==> src/rtl/prime_bus_master.sv <==
// prime_bus_master
//   Bus initiator for the gpioemu prime-number peripheral. A request carrying N
//   is accepted on a valid/ready port. N is written to the argument register.
//   The status register is then polled until it reports N. The result register
//   is read and returned as the N-th prime on a valid/ready response port.
//
// Ports
//   clk, n_reset            clock, asynchronous active-low reset
//   req_valid/req_ready     request handshake; req_arg (10b) sampled on accept
//   resp_valid/resp_ready   response handshake; resp_data (32b), resp_err
//   busy                    high from accept until the response handshake
//   saddress/srd/swr        peripheral bus address and read/write strobes
//   sdata_out/sdata_in      peripheral write data / read data
module prime_bus_master #(
  parameter logic [15:0] A_ADDR        = 16'h0238,
  parameter logic [15:0] S_ADDR        = 16'h0250,
  parameter logic [15:0] W_ADDR        = 16'h0248,
  parameter int          STROBE_CYCLES = 2,
  parameter int          POLL_INTERVAL = 16,
  parameter int          TIMEOUT_POLLS = 1024
) (
  input  logic        clk,
  input  logic        n_reset,
  input  logic        req_valid,
  output logic        req_ready,
  input  logic [9:0]  req_arg,
  output logic        resp_valid,
  input  logic        resp_ready,
  output logic [31:0] resp_data,
  output logic        resp_err,
  output logic        busy,
  output logic [15:0] saddress,
  output logic        srd,
  output logic        swr,
  output logic [31:0] sdata_out,
  input  logic [31:0] sdata_in
);

  localparam int PW = $clog2(TIMEOUT_POLLS + 1);
  localparam int WW = $clog2(POLL_INTERVAL + 1);
  localparam int SW = $clog2(STROBE_CYCLES + 1);

  typedef enum logic [2:0] {
    ST_IDLE, ST_WR_A, ST_WAIT, ST_RD_S, ST_RD_W, ST_RESP
  } state_t;

  typedef enum logic [1:0] {
    PH_SETUP, PH_STROBE, PH_HOLD
  } phase_t;

  state_t        state_reg, state_next;
  phase_t        phase_reg, phase_next;
  logic [SW-1:0] strb_reg, strb_next;
  logic [WW-1:0] wait_reg, wait_next;
  logic [PW-1:0] poll_reg, poll_next;
  logic [9:0]    arg_reg, arg_next;
  logic [31:0]   last_s_reg, last_s_next;
  logic [31:0]   data_reg, data_next;
  logic          err_reg, err_next;

  logic          access_done;
  logic [PW-1:0] poll_inc;

  // State register (with the datapath registers that move alongside it).
  always_ff @(posedge clk or negedge n_reset) begin
    if (!n_reset) begin
      state_reg  <= ST_IDLE;
      phase_reg  <= PH_SETUP;
      strb_reg   <= '0;
      wait_reg   <= '0;
      poll_reg   <= '0;
      arg_reg    <= '0;
      last_s_reg <= '0;
      data_reg   <= '0;
      err_reg    <= 1'b0;
    end else begin
      state_reg  <= state_next;
      phase_reg  <= phase_next;
      strb_reg   <= strb_next;
      wait_reg   <= wait_next;
      poll_reg   <= poll_next;
      arg_reg    <= arg_next;
      last_s_reg <= last_s_next;
      data_reg   <= data_next;
      err_reg    <= err_next;
    end
  end

  // Poll counter saturates at the timeout value instead of wrapping.
  assign poll_inc = (poll_reg == PW'(TIMEOUT_POLLS)) ? poll_reg : poll_reg + PW'(1);

  // Next-state logic.
  always_comb begin
    state_next  = state_reg;
    phase_next  = phase_reg;
    strb_next   = strb_reg;
    wait_next   = wait_reg;
    poll_next   = poll_reg;
    arg_next    = arg_reg;
    last_s_next = last_s_reg;
    data_next   = data_reg;
    err_next    = err_reg;
    access_done = 1'b0;

    // Shared SETUP -> STROBE x N -> HOLD sequencer used by every bus access.
    if (state_reg inside {ST_WR_A, ST_RD_S, ST_RD_W}) begin
      case (phase_reg)
        PH_SETUP: begin
          phase_next = PH_STROBE;
          strb_next  = '0;
        end
        PH_STROBE: begin
          if (strb_reg == SW'(STROBE_CYCLES - 1)) phase_next = PH_HOLD;
          else                                    strb_next  = strb_reg + SW'(1);
        end
        default: begin
          phase_next  = PH_SETUP;
          access_done = 1'b1;   // read data is captured on this edge
        end
      endcase
    end

    case (state_reg)
      ST_IDLE: begin
        if (req_valid && req_ready) begin
          arg_next    = req_arg;
          poll_next   = '0;
          last_s_next = '0;
          wait_next   = '0;
          if (req_arg == 10'd0) begin
            state_next = ST_RESP;
            data_next  = '0;
            err_next   = 1'b1;
          end else begin
            state_next = ST_WR_A;
          end
        end
      end
      ST_WR_A: begin
        if (access_done) state_next = ST_WAIT;
      end
      ST_WAIT: begin
        if (wait_reg == WW'(POLL_INTERVAL - 1)) begin
          wait_next = '0;
          if (poll_reg == PW'(TIMEOUT_POLLS)) begin
            state_next = ST_RESP;
            data_next  = last_s_reg;
            err_next   = 1'b1;
          end else begin
            state_next = ST_RD_S;
          end
        end else begin
          wait_next = wait_reg + WW'(1);
        end
      end
      ST_RD_S: begin
        if (access_done) begin
          last_s_next = sdata_in;
          poll_next   = poll_inc;
          // Only the low 10 bits carry the count; S>N simply keeps polling.
          if (sdata_in[9:0] == arg_reg) begin
            if (poll_inc == PW'(TIMEOUT_POLLS)) begin
              state_next = ST_RESP;
              data_next  = sdata_in;
              err_next   = 1'b1;
            end else begin
              state_next = ST_RD_W;
            end
          end else begin
            state_next = ST_WAIT;
          end
        end
      end
      ST_RD_W: begin
        if (access_done) begin
          poll_next = poll_inc;
          // W reads 0 until the peripheral commits it, a couple of clocks after S.
          if (sdata_in != 32'd0) begin
            state_next = ST_RESP;
            data_next  = sdata_in;
            err_next   = 1'b0;
          end else begin
            state_next = ST_WAIT;
          end
        end
      end
      ST_RESP: begin
        if (resp_ready) state_next = ST_IDLE;
      end
      default: state_next = ST_IDLE;
    endcase
  end

  // Outputs decode straight from registers, so async reset drops strobes at once.
  always_comb begin
    saddress  = '0;
    sdata_out = '0;
    srd       = 1'b0;
    swr       = 1'b0;
    case (state_reg)
      ST_WR_A: begin
        saddress  = A_ADDR;
        sdata_out = {22'b0, arg_reg};
        swr       = (phase_reg == PH_STROBE);
      end
      ST_RD_S: begin
        saddress = S_ADDR;
        srd      = (phase_reg == PH_STROBE);
      end
      ST_RD_W: begin
        saddress = W_ADDR;
        srd      = (phase_reg == PH_STROBE);
      end
      default: ;
    endcase
    req_ready  = n_reset && (state_reg == ST_IDLE);
    resp_valid = (state_reg == ST_RESP);
    resp_data  = data_reg;
    resp_err   = err_reg;
    busy       = (state_reg != ST_IDLE);
  end

endmodule

==> config.mk <==
export PLATFORM = asap7
export DESIGN_NAME = prime_bus_master
export DESIGN_NICKNAME = d
export VERILOG_FILES = /design/src/rtl/prime_bus_master.sv
export SDC_FILE = /design/constraint.sdc
export NUM_CORES = 1
export LEC_CHECK = 0
export BUFFER_PORTS_ARGS = -buffer_cell BUFx2_ASAP7_75t_R
export CAP_MARGIN = 20
export CORE_MARGIN = 1
export CORE_UTILIZATION = 55
export CORNER = BC
export DETAILED_ROUTE_END_ITERATION = 8
export HOLD_SLACK_MARGIN = 15.0
export MAX_ROUTING_LAYER = M5
export PLACE_DENSITY = 0.81
export SYNTH_ARGS = -nofsm -noshare
export SYNTH_HDL_FRONTEND = slang
export SYNTH_SLANG_ARGS = --single-unit
==> constraint.sdc <==
# times in ps, capacitances in fF
create_clock -name clk -period 710 [get_ports clk]
set_input_delay 71 -clock clk [delete_from_list [all_inputs] [get_ports clk]]
set_output_delay 71 -clock clk [all_outputs]
set_load 1 [all_outputs]
==> results.json, run 1 <==
{
  "drc": 0,
  "syn_area_um2": 80.6,
  "grt_pass1_wl_um": 2570,
  "fin_area_um2": 92.3,
  "arrival_ps": 463,
  "whs_path_depth": 2,
  "yosys-top-cells-area": "DFFASRHQNx1 46%, AOI22x1 6.0%, AO32x1 5.4%",
  "finalWorstSetupSlack_ps": 281,
  "synthAdderAreaFrac_pct": 0,
  "synth_seq_cells": 98,
  "ctsResizeCount": 0,
  "r2r-end": "resp_data[11]",
  "cts_tree": "built",
  "portBuffers": 98,
  "track_usage_pct": 13.1,
  "finalSetupViolCount": 0,
  "yosys.area_share.simple_pct": 17.3,
  "rsz0062_at_grt": "false",
  "hold_path.class": "input pin to flip-flop",
  "drt-initial-drc-count": 129,
  "synthArstFlopShare_pct": 100,
  "ctsHoldBuffers": 0,
  "status": "completed",
  "area.growth.synth_to_final_pct": 14.4,
  "netlist.area_leader.share_pct": 46.1,
  "synth_comb_area_leader": "compound AO/OA/AOI/OAI gates",
  "num_antenna_cells": 0,
  "dp_slack_ps": 285,
  "die_w_um": 14.1,
  "drt-total-wl_um": 1640,
  "min_period_ps": 429,
  "postSynthCellCount": 563,
  "start_kind": "flip-flop",
  "grt_max_degree": 67,
  "clockBufferDepth": 2,
  "crit_path_end_kind": "flip-flop",
  "antenna_left": 0,
  "place.gp.congestion": 0.591,
  "p_per_area_nw_per_um2": 9400,
  "yosysSeqAreaShare_pct": 46.1,
  "fin_setup_tns_ps": 0,
  "clock_sinks": 98,
  "critPathRequiredTime_ps": 745,
  "hold_end": "arg_reg[3]",
  "nNetsFinal": 780,
  "regToRegSetupSlack_ps": 281,
  "vias": 5804,
  "finalHoldViolCount": 0,
  "die_area_um2": 199,
  "core_um2": 143,
  "reg2reg_depth": 6,
  "cts_setup_buffers": 0,
  "start_util_pct": 56.4,
  "ir_drop_mv": 2.42,
  "clkTransAtPathRegs_ps": 22,
  "wl_per_cell_um": 1.98,
  "timing.rr.start": "state_reg[0]",
  "worstHoldStart": "req_arg[3]",
  "fmax_mhz": 2330,
  "power_leakage_nw": 46.1,
  "drive_gt1_share_pct": 26.0,
  "dr.pass1.iters": 4,
  "tightest_slew_ps": 185,
  "htreeDepth": 3,
  "skew_ps": 3.19,
  "worst-setup-path-type": "flip-flop to flip-flop",
  "drv_cap": 0,
  "ys.warnings.count": 1,
  "synth_area_per_cell_um2": 0.143,
  "die_h_um": 14.1,
  "io_pins": 132,
  "synth_xor_area_share_pct": 2.19,
  "gr-total-overflow": 0,
  "period_share_pct": 60.4,
  "yosysTopAreaCell": "DFFASRHQNx1",
  "utilization_pct": 64.5,
  "drv_slew": 0,
  "clk_latency_ps": 49,
  "ys.flop_type": "DFFASRHQNx1",
  "total_power_w": 0.000867,
  "slew_headroom_pct": 42.3,
  "grt_pass1_vias": 5347,
  "fp-row-count": 44,
  "fill_cells": 766,
  "drt-vias-per-instance": 7.02,
  "cts_buffers": 9,
  "placed_area_um2": 90.3,
  "crit_fanout": 35,
  "synth_cell_type_count": 36,
  "cts-root-buf": "BUFx4",
  "dp_hpwl_um": 1200,
  "synth-compound-area-share_pct": 22.5
}
[placed cells by master, fill, tap and decap left out, types with 5 or more instances in the layout]
cell type	instances
XOR2x2	7
DFFASRHQNx1	98
AO21x1	19
OA211x2	35
INVx1	83
OA21x2	6
AOI22x1	33
OR3x1	12
BUFx4	9
OAI21x1	11
OR5x1	5
TIELOx1	33
TIEHIx1	98
OR2x2	5
BUFx2	98
NOR2x1	29
AO32x1	37
OR4x1	14
NAND2x1	44
AND2x2	14
AND3x1	16
[area by class of cell]
cell class                 count  area, µm²  area share, %
clock inverter                 4      0.379          0.411
multi-input combinational    310       33.9           36.7
clock buffer                  12       1.56           1.69
sequential                    98       37.1           40.3
tap                           88       2.57           2.78
inverter                      84       3.69           4.00
timing repair buffer         100       7.32           7.93
tie                          131       5.73           6.21
[kinds of logic (layout without fill, tap and decap cells)]
logic type	Yosys count	in the layout
buffers and inverters	153	200
AO/OA/AOI/OAI	150	150
AND/OR/NAND/NOR	149	149
flip-flops	98	98
XOR/XNOR	11	11
other	2	131
[cells in the mapped netlist (4+ instances only)]
master	number
DFFASRHQNx1	98
INVx1	83
BUFx2	57
NAND2x1	44
AO32x1	37
OA211x2	35
AOI22x1	33
NOR2x1	29
AO21x1	19
AND3x1	16
AND2x2	14
OR4x1	14
OR3x1	12
OAI21x1	11
BUFx3	7
XOR2x2	7
OA21x2	6
OR2x2	5
OR5x1	5
XNOR2x2	4
[where the power goes]
part / switching (W) / internal (W) / total, W / leakage [nW]
registers: 0.0000612 / 0.000271 / 0.000333 / 11.5
logic: 0.000212 / 0.000190 / 0.000402 / 33.0
clock network: 0.0000730 / 0.0000599 / 0.000133 / 1.59
total: 0.000346 / 0.000521 / 0.000867 / 46.1
[how the worst max path moves through the flow]
stage                       from            end  slack (ps)  depth (start not counted)
floorplan            sdata_in[8]  resp_data[10]         450                          9
global placement    state_reg[0]  resp_data[15]         294                          6
detailed placement  state_reg[0]   resp_data[7]         285                          6
CTS                 state_reg[0]  resp_data[23]         283                          6
global route        state_reg[0]  resp_data[23]         267                          6
finish              state_reg[0]  resp_data[11]         281                          6
[through the flow]
step / hold WS, ps / instances
2_1_floorplan: 37.1 / 692
3_3_place_gp: 38.3 / 811
3_5_place_dp: 38.6 / 811
4_1_cts: 32.1 / 827
5_1_grt: 29.5 / 827
6_report: 33.7 / 827
[metal layers]
layer  track usage, %  wire (µm)  vias to the layer above
M7                  -          0                        -
M4               2.47        183                       80
M5               3.76         74                        0
M3               20.5        828                      438
M6                  -          0                        0
M2               22.3        550                     3151
M1                  -          -                     2135
[worst max-delay path: stages (launching register included)]
cell	delay, ps
DFFASRHQNx1	63
INVx1	26
AND3x1	76
AND5x1	47
AO211x2	78
NAND2x2	76
AOI22x1	27
(Power assumes the default switching activity.)
==> run 2: changes to the inputs <==
--- a/config.mk
+++ b/config.mk
@@ -8,12 +8,12 @@
 export BUFFER_PORTS_ARGS = -buffer_cell BUFx2_ASAP7_75t_R
 export CAP_MARGIN = 20
 export CORE_MARGIN = 1
-export CORE_UTILIZATION = 55
+export CORE_UTILIZATION = 51
 export CORNER = BC
 export DETAILED_ROUTE_END_ITERATION = 8
 export HOLD_SLACK_MARGIN = 15.0
 export MAX_ROUTING_LAYER = M5
-export PLACE_DENSITY = 0.81
+export PLACE_DENSITY = 0.79
 export SYNTH_ARGS = -nofsm -noshare
 export SYNTH_HDL_FRONTEND = slang
 export SYNTH_SLANG_ARGS = --single-unit
==> constraint.sdc (replaced) <==
# times in ps, capacitances in fF
create_clock -name clk -period 370 [get_ports clk]
set_input_delay 37 -clock clk [delete_from_list [all_inputs] [get_ports clk]]
set_output_delay 37 -clock clk [all_outputs]
set_load 1 [all_outputs]
==> run 2 against run 1 <==
Via count grew 5.5%. First-iteration DRC count rose by 14%. Sequential share of layout area fell by 1.9 points. Clock-buffer cell count fell by 2. Core utilization is 2.2 points lower.
==> results.json, run 2 (synthesis results as in run 1) <==
{
  "power.switching_w": 0.000660,
  "gr-total-overflow": 0,
  "slew_headroom_pct": 54.8,
  "critPathRequiredTime_ps": 412,
  "swShare_pct": 40.1,
  "crit_path_end_kind": "flip-flop",
  "reg2reg_depth": 7,
  "power.internal_w": 0.000985,
  "r2r-end": "resp_data[27]",
  "antenna_left": 0,
  "drt-vias-per-instance": 6.84,
  "wl_per_cell_um": 1.92,
  "drive_gt1_share_pct": 31.9,
  "clock_sinks": 98,
  "die_h_um": 14.6,
  "dp_slack_ps": 75.5,
  "crit_fanout": 17,
  "crit_path_start": "state_reg[2]",
  "timing.rr.start": "state_reg[2]",
  "portBuffers": 98,
  "min_period_ps": 302,
  "power_leakage_nw": 49.1,
  "p_per_area_nw_per_um2": 17000,
  "ctsResizeCount": 0,
  "grt_pass1_vias": 5746,
  "htreeDepth": 3,
  "clkPwrFrac_pct": 13.0,
  "place.gp.congestion": 0.624,
  "worst-setup-path-type": "flip-flop to flip-flop",
  "drt-total-wl_um": 1720,
  "grt_max_degree": 60,
  "start_kind": "flip-flop",
  "finalSetupViolCount": 0,
  "fin_setup_tns_ps": 0,
  "register_area_um2": 37.1,
  "arrival_ps": 344,
  "clkTransAtPathRegs_ps": 22,
  "finalHoldViolCount": 0,
  "fill_cells": 777,
  "num_antenna_cells": 0,
  "start_util_pct": 51.8,
  "layout_common_cells": "156 x BUFx2, 98 x DFFASRHQNx1, 98 x TIEHIx1",
  "multi_input_area_um2": 33.9,
  "ir_drop_mv": 5.23,
  "core_um2": 156,
  "cts_setup_buffers": 0,
  "dp_hpwl_um": 1290,
  "drc": 0,
  "io_pins": 132,
  "drv_cap": 0,
  "dr.pass1.iters": 4,
  "drv_slew": 0,
  "cts_buffers": 9,
  "p_comb_share_pct": 48.2,
  "clockBufferDepth": 2,
  "clk_latency_ps": 49,
  "tightest_slew_ps": 145,
  "drt-initial-drc-count": 147,
  "die_area_um2": 212,
  "vias": 6121,
  "die_w_um": 14.6,
  "finalWorstSetupSlack_ps": 68.1,
  "cts-root-buf": "BUFx4",
  "regToRegSetupSlack_ps": 68,
  "skew_ps": 3.75,
  "fmax_mhz": 3310,
  "fp-row-count": 46,
  "period_share_pct": 81.6,
  "hold_path.class": "input pin to flip-flop",
  "status": "completed",
  "track_usage_pct": 12.9,
  "holdWs_ps": 16.9,
  "cts_tree": "built",
  "final_common_cell": "BUFx2",
  "rsz0062_at_grt": "false",
  "seqPwrFrac_pct": 38.8,
  "area.growth.synth_to_final_pct": 20.2,
  "endpoint": "resp_data[27]",
  "nNetsFinal": 846,
  "grt_pass1_wl_um": 2750
}
==> run 2: changes by cell type in the layout (fill, tap and decap cells not counted), sizes merged <==
| cell | before | now |
|---|---|---|
| BUF | 112 | 176 |
==> run 2: area by class of cell <==
| class | instances | area share [%] |
|---|---|---|
| flip-flops and latches | 98 | 38.3 |
| multi-input cells | 310 | 34.9 |
| repair buffers | 166 | 12.7 |
| tie cells | 131 | 5.91 |
| inverters | 84 | 3.81 |
| well taps | 92 | 2.77 |
| clock buffers | 10 | 1.19 |
| clock inverters | 4 | 0.346 |
==> run 2: metrics by stage <==
stage                     cell area [µm²]  total power, W  std cells  utilization (%)
after global routing                 96.9         0.00170        895             62.3
final                                96.9         0.00165        895             62.3
after global placement               91.2         0.00141        823             58.6
after floorplan                      86.3         0.00132        692                -
after CTS                            96.6         0.00164        891             62.1
after detailed placement             91.2         0.00142        823             58.6
==> run 2: how the worst min path moves through the flow <==
stage,depth (start not counted),slack (ps),end,startpoint
floorplan,0,20,arg_reg[0],n_reset
global placement,1,38,resp_data[20],resp_data[20]
detailed placement,1,39,resp_data[25],resp_data[25]
CTS,3,15,last_s_reg[12],sdata_in[12]
global route,3,15,last_s_reg[15],sdata_in[15]
finish,3,17,last_s_reg[29],sdata_in[29]
==> run 2: layer usage <==
layer	global-route usage [%]	share of wire, %	wire length (µm)
M2	21.5	33	565
M3	21.2	51	877
M4	2.41	12	203
M5	3.27	4.2	73
M6	-	0	0
M7	-	0	0
==> run 2: timing repair <==
item | in CTS | in global routing
endpoints found under the hold margin | 42 | 4
endpoints found under the setup margin | 0 | 0
hold buffers | 54 | 4
==> run 2: critical path, stage by stage, from the launching register on <==
cell         delay, ps
DFFASRHQNx1         66
AND3x1              42
NAND3x2             38
AOI22x1             17
OA211x2             48
NAND2x2             35
BUFx3               32
AOI22x1             11
==> run 2: power by group through the flow <==
stage	logic [W]	clock network, W	registers, W
6_report	0.000792	0.000214	0.000639
3_5_place_dp	0.000774	0	0.000650
2_1_floorplan	0.000702	0	0.000623
3_3_place_gp	0.000762	0	0.000646
4_1_cts	0.000789	0.000216	0.000638
5_1_grt	0.000829	0.000227	0.000647
==> run 3: changes to the inputs <==
==> constraint.sdc (replaced) <==
# times in ps, capacitances in fF
create_clock -name clk -period 250 [get_ports clk]
set_input_delay 25 -clock clk [delete_from_list [all_inputs] [get_ports clk]]
set_output_delay 25 -clock clk [all_outputs]
set_load 1 [all_outputs]
==> run 3 against run 2 <==
Setup slack got worse by 66 ps. Largest power group unchanged. Clock skew decreased by 0.31 ps. Non-clock buffer count increased by 86. Critical endpoint is now resp_data[29]. Routed wire length increased by 13%. Global-route usage increased by 1.6 points. Highest routed layer unchanged. Combinational power increased by 76%. Critical path type unchanged. Clock power increased by 81%. Hold slack improved by 0.75 ps. Sequential share of layout area decreased by 2.9 points.
==> results.json, run 3 (synthesis results as in run 1) <==
{
  "status": "completed",
  "swShare_pct": 38.7,
  "period_share_pct": 99.3,
  "drive_gt1_share_pct": 38.7,
  "clockBufferDepth": 2,
  "wl_per_cell_um": 1.98,
  "dp_slack_ps": 16.6,
  "power_leakage_nw": 56.0,
  "crit_fanout": 9,
  "fill_cells": 804,
  "ir_drop_mv": 6.08,
  "worst-setup-path-type": "flip-flop to flip-flop",
  "drt-vias-per-instance": 6.88,
  "start_util_pct": 51.8,
  "start_kind": "flip-flop",
  "cp_num_buf_inv": 3,
  "layout_common_cells": "213 x BUFx2, 98 x DFFASRHQNx1, 98 x TIEHIx1",
  "track_usage_pct": 14.6,
  "m4_usage_pct": 2.80,
  "worst_path_max_delay_cell": "DFFASRHQNx1",
  "worst_path_most_repeated_cell": "BUFx3",
  "htreeDepth": 3,
  "use_m3_pct": 24.0,
  "grt_pass1_vias": 6311,
  "holdWs_ps": 17.6,
  "die_w_um": 14.6,
  "clock_sinks": 98,
  "num_antenna_cells": 0,
  "clk_latency_ps": 49,
  "slew_headroom_pct": 65.0,
  "area.growth.synth_to_final_pct": 30.1,
  "p_comb_share_pct": 51.6,
  "skew_ps": 3.44,
  "final_common_cell": "BUFx2",
  "dr.pass1.iters": 4,
  "arrival_ps": 284,
  "busiest_layer": "M2",
  "die_area_um2": 212,
  "cts_tree": "built",
  "fin_setup_tns_ps": 0,
  "drv_slew": 0,
  "total_power_w": 0.00269,
  "core_um2": 156,
  "hold_path.class": "input pin to flip-flop",
  "clkTransAtPathRegs_ps": 22,
  "power.internal_w": 0.00165,
  "clkPwrFrac_pct": 14.4,
  "finalWorstSetupSlack_ps": 1.71,
  "portBuffers": 98,
  "path_cells": "BUFx3, BUFx3, OR3x1, AO21x1, OA211x2, BUFx3, OA211x2, AOI22x1",
  "finalSetupViolCount": 0,
  "fp-row-count": 46,
  "critPathRequiredTime_ps": 285,
  "nNetsFinal": 932,
  "drc": 0,
  "p_per_area_nw_per_um2": 25700,
  "power.switching_w": 0.00104,
  "grt_max_degree": 55,
  "min_period_ps": 248,
  "crit_path_end_kind": "flip-flop",
  "cts-root-buf": "BUFx4",
  "tightest_slew_ps": 112,
  "place.gp.congestion": 0.649,
  "die_h_um": 14.6,
  "cts_buffers": 9,
  "crit_family": "compound AO/OA/AOI/OAI gates",
  "drt-initial-drc-count": 125,
  "drv_cap": 0,
  "gr-total-overflow": 0,
  "finalHoldViolCount": 0,
  "slowest_delay_ps": 47,
  "use_m2_pct": 24.3,
  "seqPwrFrac_pct": 34.0,
  "dp_hpwl_um": 1340,
  "fmax_mhz": 4030,
  "antenna_left": 0,
  "vias": 6761,
  "placed_area_um2": 94.2,
  "rsz0062_at_grt": "true",
  "grt_pass1_wl_um": 3070,
  "drt-total-wl_um": 1950,
  "fin_area_um2": 105,
  "io_pins": 132
}
==> run 3: changes by cell type in the layout (fill, tap and decap cells not counted), moves of 2 or more <==
cell,before,now
BUFx3,9,33
INVx4,3,1
BUFx2,156,213
BUFx8,0,2
BUFx6f,1,5
==> run 3: path summary, 6_finish.rpt <==
path	start	to	slack, ps	cells after the start
max	state_reg[0]	resp_data[29]	2	8
min	req_valid	poll_reg[3]	18	4
max reg2reg	state_reg[0]	resp_data[29]	2	8
min reg2reg	resp_data[13]	resp_data[13]	39	1
max in group asynchronous	n_reset	last_s_reg[12]	95	7
min in group asynchronous	n_reset	state_reg[1]	23	5
==> run 3: power by group through the flow <==
stage               registers, W  logic (W)  clock network [W]
finish                  0.000916    0.00139           0.000387
global route            0.000926    0.00144           0.000408
CTS                     0.000914    0.00136           0.000388
detailed placement      0.000931    0.00128                  0
global placement        0.000926    0.00125                  0
floorplan               0.000922    0.00104                  0
==> run 3: worst min-delay path, delay by kind of cell <==
family                 cells  cell delay [ps]
and+or+nand+nor            2               22
buffers and inverters      2               33
==> run 3: per-layer routing <==
| layer | part of all wire (%) | routed length [µm] |
|---|---|---|
| M4 | 13 | 248 |
| M3 | 52 | 1020 |
| M7 | 0 | 0 |
| M2 | 31 | 612 |
| M6 | 0 | 0 |
| M5 | 3.6 | 70 |
==> run 3: repair_timing <==
| action | in CTS | in global routing |
|---|---|---|
| gates resized for setup | 1 | 1 |
| endpoints found under the setup margin | 1 | 24 |
| pin swaps | 0 | 2 |
| hold buffers | 98 | 16 |
| setup buffers | 3 | 1 |
| hold endpoints to repair | 124 | 16 |
==> run 3: through the flow <==
stage          utilization, %  std cells
2_1_floorplan               -        692
3_3_place_gp             60.5        850
3_5_place_dp             60.5        850
4_1_cts                  66.6        966
5_1_grt                  67.4        983
6_report                 67.4        983
==> run 3: layout make-up <==
type,instances,area [µm²],share of cell area [%]
flip-flops and latches,98,37.1,35.4
multi-input cells,310,33.9,32.3
repair buffers,252,19.7,18.8
tie cells,131,5.73,5.46
inverters,84,3.69,3.52
well taps,92,2.68,2.56
clock buffers,14,1.81,1.72
clock inverters,2,0.190,0.181
